File: src/rtl/decode_out_queue.sv
// rtl/decode_out_queue.sv - FIFO of decoded instruction bundles between decode and execute
module decode_out_queue #(
  parameter int DEPTH = 2,
  parameter int IR_W  = 16,
  parameter int PC_W  = 16,
  parameter int E_W   = 6,
  parameter int W_W   = 2,
  parameter int SC_W  = 8
) (
  input  logic                     clock,
  input  logic                     reset,
  input  logic                     flush,
  input  logic                     in_valid,
  output logic                     in_ready,
  input  logic [IR_W-1:0]          in_ir,
  input  logic [PC_W-1:0]          in_npc,
  input  logic [E_W-1:0]           in_e_control,
  input  logic [W_W-1:0]           in_w_control,
  input  logic                     in_m_control,
  output logic                     out_valid,
  input  logic                     out_ready,
  output logic [IR_W-1:0]          ir,
  output logic [PC_W-1:0]          npc_out,
  output logic [E_W-1:0]           e_control,
  output logic [W_W-1:0]           w_control,
  output logic                     m_control,
  output logic [$clog2(DEPTH):0]   count,
  output logic [SC_W-1:0]          stall_cnt
);

  localparam int AW = $clog2(DEPTH);
  localparam int CW = AW + 1;
  localparam int BW = IR_W + PC_W + E_W + W_W + 1;

  logic [BW-1:0] mem [DEPTH];
  logic [AW-1:0] wr_ptr;
  logic [AW-1:0] rd_ptr;
  logic          push;
  logic          pop;
  logic [BW-1:0] head;

  // Ready depends on registered occupancy only, so a full queue never accepts even while popping.
  assign in_ready  = (count < CW'(DEPTH));
  assign out_valid = (count != '0);
  assign push      = in_valid && in_ready;
  assign pop       = out_valid && out_ready;

  always_ff @(posedge clock or negedge reset) begin
    if (!reset) begin
      wr_ptr <= '0;
      rd_ptr <= '0;
      count  <= '0;
    end else if (flush) begin
      wr_ptr <= '0;
      rd_ptr <= '0;
      count  <= '0;
    end else begin
      if (push) wr_ptr <= wr_ptr + 1'b1;
      if (pop)  rd_ptr <= rd_ptr + 1'b1;
      case ({push, pop})
        2'b10:   count <= count + 1'b1;
        2'b01:   count <= count - 1'b1;
        default: count <= count;
      endcase
    end
  end

  always_ff @(posedge clock) begin
    if (push && !flush) begin
      mem[wr_ptr] <= {in_ir, in_npc, in_e_control, in_w_control, in_m_control};
    end
  end

  // Flush does not clear the back-pressure statistic.
  always_ff @(posedge clock or negedge reset) begin
    if (!reset) begin
      stall_cnt <= '0;
    end else if (out_valid && !out_ready && (stall_cnt != '1)) begin
      stall_cnt <= stall_cnt + 1'b1;
    end
  end

  assign head = out_valid ? mem[rd_ptr] : '0;
  assign {ir, npc_out, e_control, w_control, m_control} = head;

endmodule

File: config.mk
export PLATFORM = asap7
export DESIGN_NAME = decode_out_queue
export DESIGN_NICKNAME = d
export VERILOG_FILES = /design/src/rtl/decode_out_queue.sv
export SDC_FILE = /design/constraint.sdc
export NUM_CORES = 1
export LEC_CHECK = 0
export BUFFER_PORTS_ARGS = -buffer_cell BUFx2_ASAP7_75t_R
export CAP_MARGIN = 40
export CORE_ASPECT_RATIO = 0.6
export CORE_MARGIN = 1.5
export CORE_UTILIZATION = 58
export CORNER = TC
export CTS_BUF_LIST = BUFx8_ASAP7_75t_R
export DETAILED_ROUTE_END_ITERATION = 12
export GPL_TIMING_DRIVEN = 0
export MAX_ROUTING_LAYER = M5
export PLACE_DENSITY = 0.82
export SETUP_SLACK_MARGIN = 50.0
export SYNTH_ARGS = -nofsm -noshare
export SYNTH_HDL_FRONTEND = slang
export SYNTH_SLANG_ARGS = --single-unit
export TNS_END_PERCENT = 50
File: constraint.sdc
# times in ps, capacitances in fF
create_clock -name clock -period 240 [get_ports clock]
set_input_delay 12 -clock clock [delete_from_list [all_inputs] [get_ports clock]]
set_output_delay 12 -clock clock [all_outputs]
set_load 2 [all_outputs]
==> flow_metrics.py <==
metrics = {
    "floorplanning": {
        "fp.coreArea_um2": 112.0,
        "die_x_um": 16.86,
        "die_area_um2": 190.8,
        "start_util": 0.5970,
        "die_h_um": 11.32,
        "io_pins": 99,
        "fp-row-count": 30,
    },
    "global_route": {
        "grt_max_degree": 15,
        "grt_pass1_wl_um": 2706,
        "grt-ovfl-total": 0,
        "first_global_vias": 5489,
        "track_usage": 0.1448,
    },
    "synth": {
        "synth_ff_type": "DFFHQNx1",
        "synth_commonest_cells": "93 x INVx1, 82 x DFFHQNx1, 44 x OA21x2, 43 x AND4x1, 43 x OR4x1",
        "synthDistinctLibCells": 31,
        "syn_area_um2": 66.85,
        "synth_top_cell_by_area": "DFFHQNx1",
        "seq_area_frac_synth": 0.4257,
        "yosysWarnings": 1,
        "ys_ff_latch": 94,
        "yosys.area.top_type_share": 0.3577,
        "yosysMostFrequentCell": "INVx1",
        "synth.avg_cell_area_um2": 0.1266,
        "netlist_top_cells_area": "DFFHQNx1 36%, OA211x2 7.3%, DFFASRHQNx1 6.8%",
        "syn_inst": 528,
        "asyncSetResetFlopFracSynth": 0.1277,
    },
    "flow_run": {
        "drv_cap": 0,
    },
    "sta": {
        "tightest_slew_ps": 60.03,
        "setup_slack_ps": -23.90,
        "finClkSkew_ps": 3.237,
        "finalSetupViolCount": 126,
        "hold_viol": 0,
        "rsz0062_at_grt": "yes",
        "min_period_ps": 263.9,
        "hold_slack_ps": 2.503,
        "finalCritPeriodShare": 1.100,
        "finalMaxSlewViolations": 0,
        "fin_setup_tns_ps": -1291,
        "slew_headroom": 0.8124,
        "fmax_mhz": 3789,
    },
    "pwr": {
        "power_switching_uw": 516.1,
        "p_leak_uw": 0.09362,
        "swShare": 0.3089,
        "clkPwrFrac": 0.178,
        "ir_worst_vdd_v": 0.005313,
        "p_int_uw": 1154,
        "power_density_mw_per_mm2": 18210,
        "p_total_uw": 1671,
        "pwr-share-comb": 0.363,
        "seq_power_share": 0.459,
    },
    "cts": {
        "clkLatencyLatePin_ps": 55,
        "root_buffer": "BUFx8",
        "ctsLongestPathBuffers": 2,
        "cts_buffers": 9,
        "htree_levels": 3,
        "cts_tree": "done",
        "clk_pin_slew_ps": 18,
        "cts.sinks": 94,
    },
    "status": {
        "outcome": "complete, but fails checks",
        "violations": "setup timing",
    },
    "place": {
        "portBuffers": 96,
        "gp_congestion": 0.6272,
        "placed_area_um2": 76.37,
        "dp_hpwl_um": 1165,
    },
    "worst_setup_path": {
        "cp_cell_sequence": "BUFx3, BUFx12f, NAND2x1, OA211x2, BUFx3",
        "start_kind": "flip-flop",
        "end_kind": "output pin",
        "crit_path_max_incr_delay_ps": 70,
        "worstPathMaxFanout": 10,
        "cp.required_ps": 228,
        "crit_path_top_delay_cell": "DFFASRHQNx1",
        "criticalPathCategory": "reg -> out",
        "cp_common_cell": "BUFx3",
        "arrival_ps": 252,
    },
    "drt": {
        "wire_per_inst_um": 2.446,
        "drt-pass1-iter-count": 4,
        "vias_per_cell": 7.578,
        "drtAntennaViolNets": 0,
        "drt_wl_total_um": 1930,
        "vias": 5979,
        "drcViolationCount": 0,
        "first_iter_violations": 116,
    },
    "hold_path": {
        "hp-class": "in -> async",
    },
    "cells_and_area": {
        "finalInstanceArea_um2": 91.75,
        "final_core_util": 0.8194,
        "fin_nets": 771,
        "area_delta_synth_final_pct": 37.25,
        "layout-drive-gt1-share": 0.5267,
        "diodes": 0,
    },
}
-- state kept, by name (all words and copies together) (netlist names) --
name and count:
rd_ptr 1, wr_ptr 1, count 2, stall_cnt 8, mem 82
-- path summary, 6_finish.rpt --
path / startpoint / to / slack (ps) / depth (start not counted)
setup / recovery: rd_ptr$_DFFE_PN0P_ / m_control / -24 / 5
hold / removal: reset / stall_cnt[4]$_DFFE_PN0P_ / 3 / 4
setup reg to reg: count[1]$_DFFE_PN0P_ / mem[0][7]$_DFFE_PP_ / -16 / 8
hold reg to reg: stall_cnt[7]$_DFFE_PN0P_ / stall_cnt[6]$_DFFE_PN0P_ / 66 / 1
max in group asynchronous: reset / stall_cnt[3]$_DFFE_PN0P_ / 219 / 4
min in group clock: in_valid / count[1]$_DFFE_PN0P_ / 3 / 3
-- cells by family after synthesis --
group | share of synthesized area
xor+xnor | 0.009815
other cells | 0.0006543
compound gates | 0.2227
simple gates | 0.2174
buf+inv | 0.1237
flops | 0.4257
-- per-layer routing --
metal | wire length [µm] | up-vias | global-route usage
M7 | 0 | - | -
M6 | 0 | 0 | -
M5 | 84 | 0 | 0.03144
M4 | 296 | 84 | 0.03755
M3 | 904 | 607 | 0.2181
M2 | 645 | 3097 | 0.2550
M1 | - | 2191 | -
-- power by group through the flow --
stage / Sequential, µW / Clock, µW / Combinational, µW
after global routing: 774 / 308 / 630
final: 767 / 297 / 607
after CTS: 764 / 295 / 561
after detailed placement: 778 / 0 / 494
after floorplan: 768 / 0 / 393
after global placement: 775 / 0 / 486
-- final cells by class --
type                    count  area, µm²
plain buffers              50      6.911
clock buffers               9      1.575
clock inverters             6     0.3791
fillers                   428      20.22
inverters                  94      4.170
multi-input cells         291      30.53
flip-flops and latches     94      28.46
well taps                  60      1.750
tie cells                  12     0.5249
repair buffers            173      17.45
-- what timing repair did --
| item | 4_1_cts | 5_1_grt |
|---|---|---|
| endpoints found under the hold margin | 53 | 0 |
| pin swaps | 18 | 55 |
| setup endpoints to repair | 138 | 143 |
| setup buffers | 12 | 8 |
| cloned | 10 | 5 |
| resized for setup | 132 | 61 |
| hold buffers | 44 | 0 |
-- stage by stage --
step | worst slack [ps] | instances
4_1_cts | -19.55 | 776
3_5_place_dp | 1.897 | 695
6_report | -23.90 | 789
3_3_place_gp | 2.327 | 695
2_1_floorplan | 29.61 | 539
5_1_grt | -30.07 | 789
-- worst max-delay path, delay by kind of cell, from the launching register on --
family	cells	cell delay, ps
AO/OA/AOI/OAI	1	39
buffers and inverters	3	76
flip-flops	1	70
AND/OR/NAND/NOR	1	10
-- cell usage in the layout, fill, tap and decap left out, types with 2 or more instances in the layout --
master,count
OR3x2,2
NOR3x1,2
BUFx8,9
INVx2,5
AND2x2,3
AO21x1,2
DFFASRHQNx1,12
NAND2x2,3
DFFHQNx1,82
AOI21x1,7
BUFx12f,12
BUFx3,27
NOR2x1,2
BUFx2,109
NAND2x1,40
OA21x2,44
AO21x2,41
BUFx6f,74
INVx3,2
AND4x1,43
INVx1,92
OR4x1,43
TIEHIx1,12
AND3x4,2
XNOR2x2,3
OA211x2,42
OR3x1,4
Note: power is estimated with default switching activity, not from simulation.
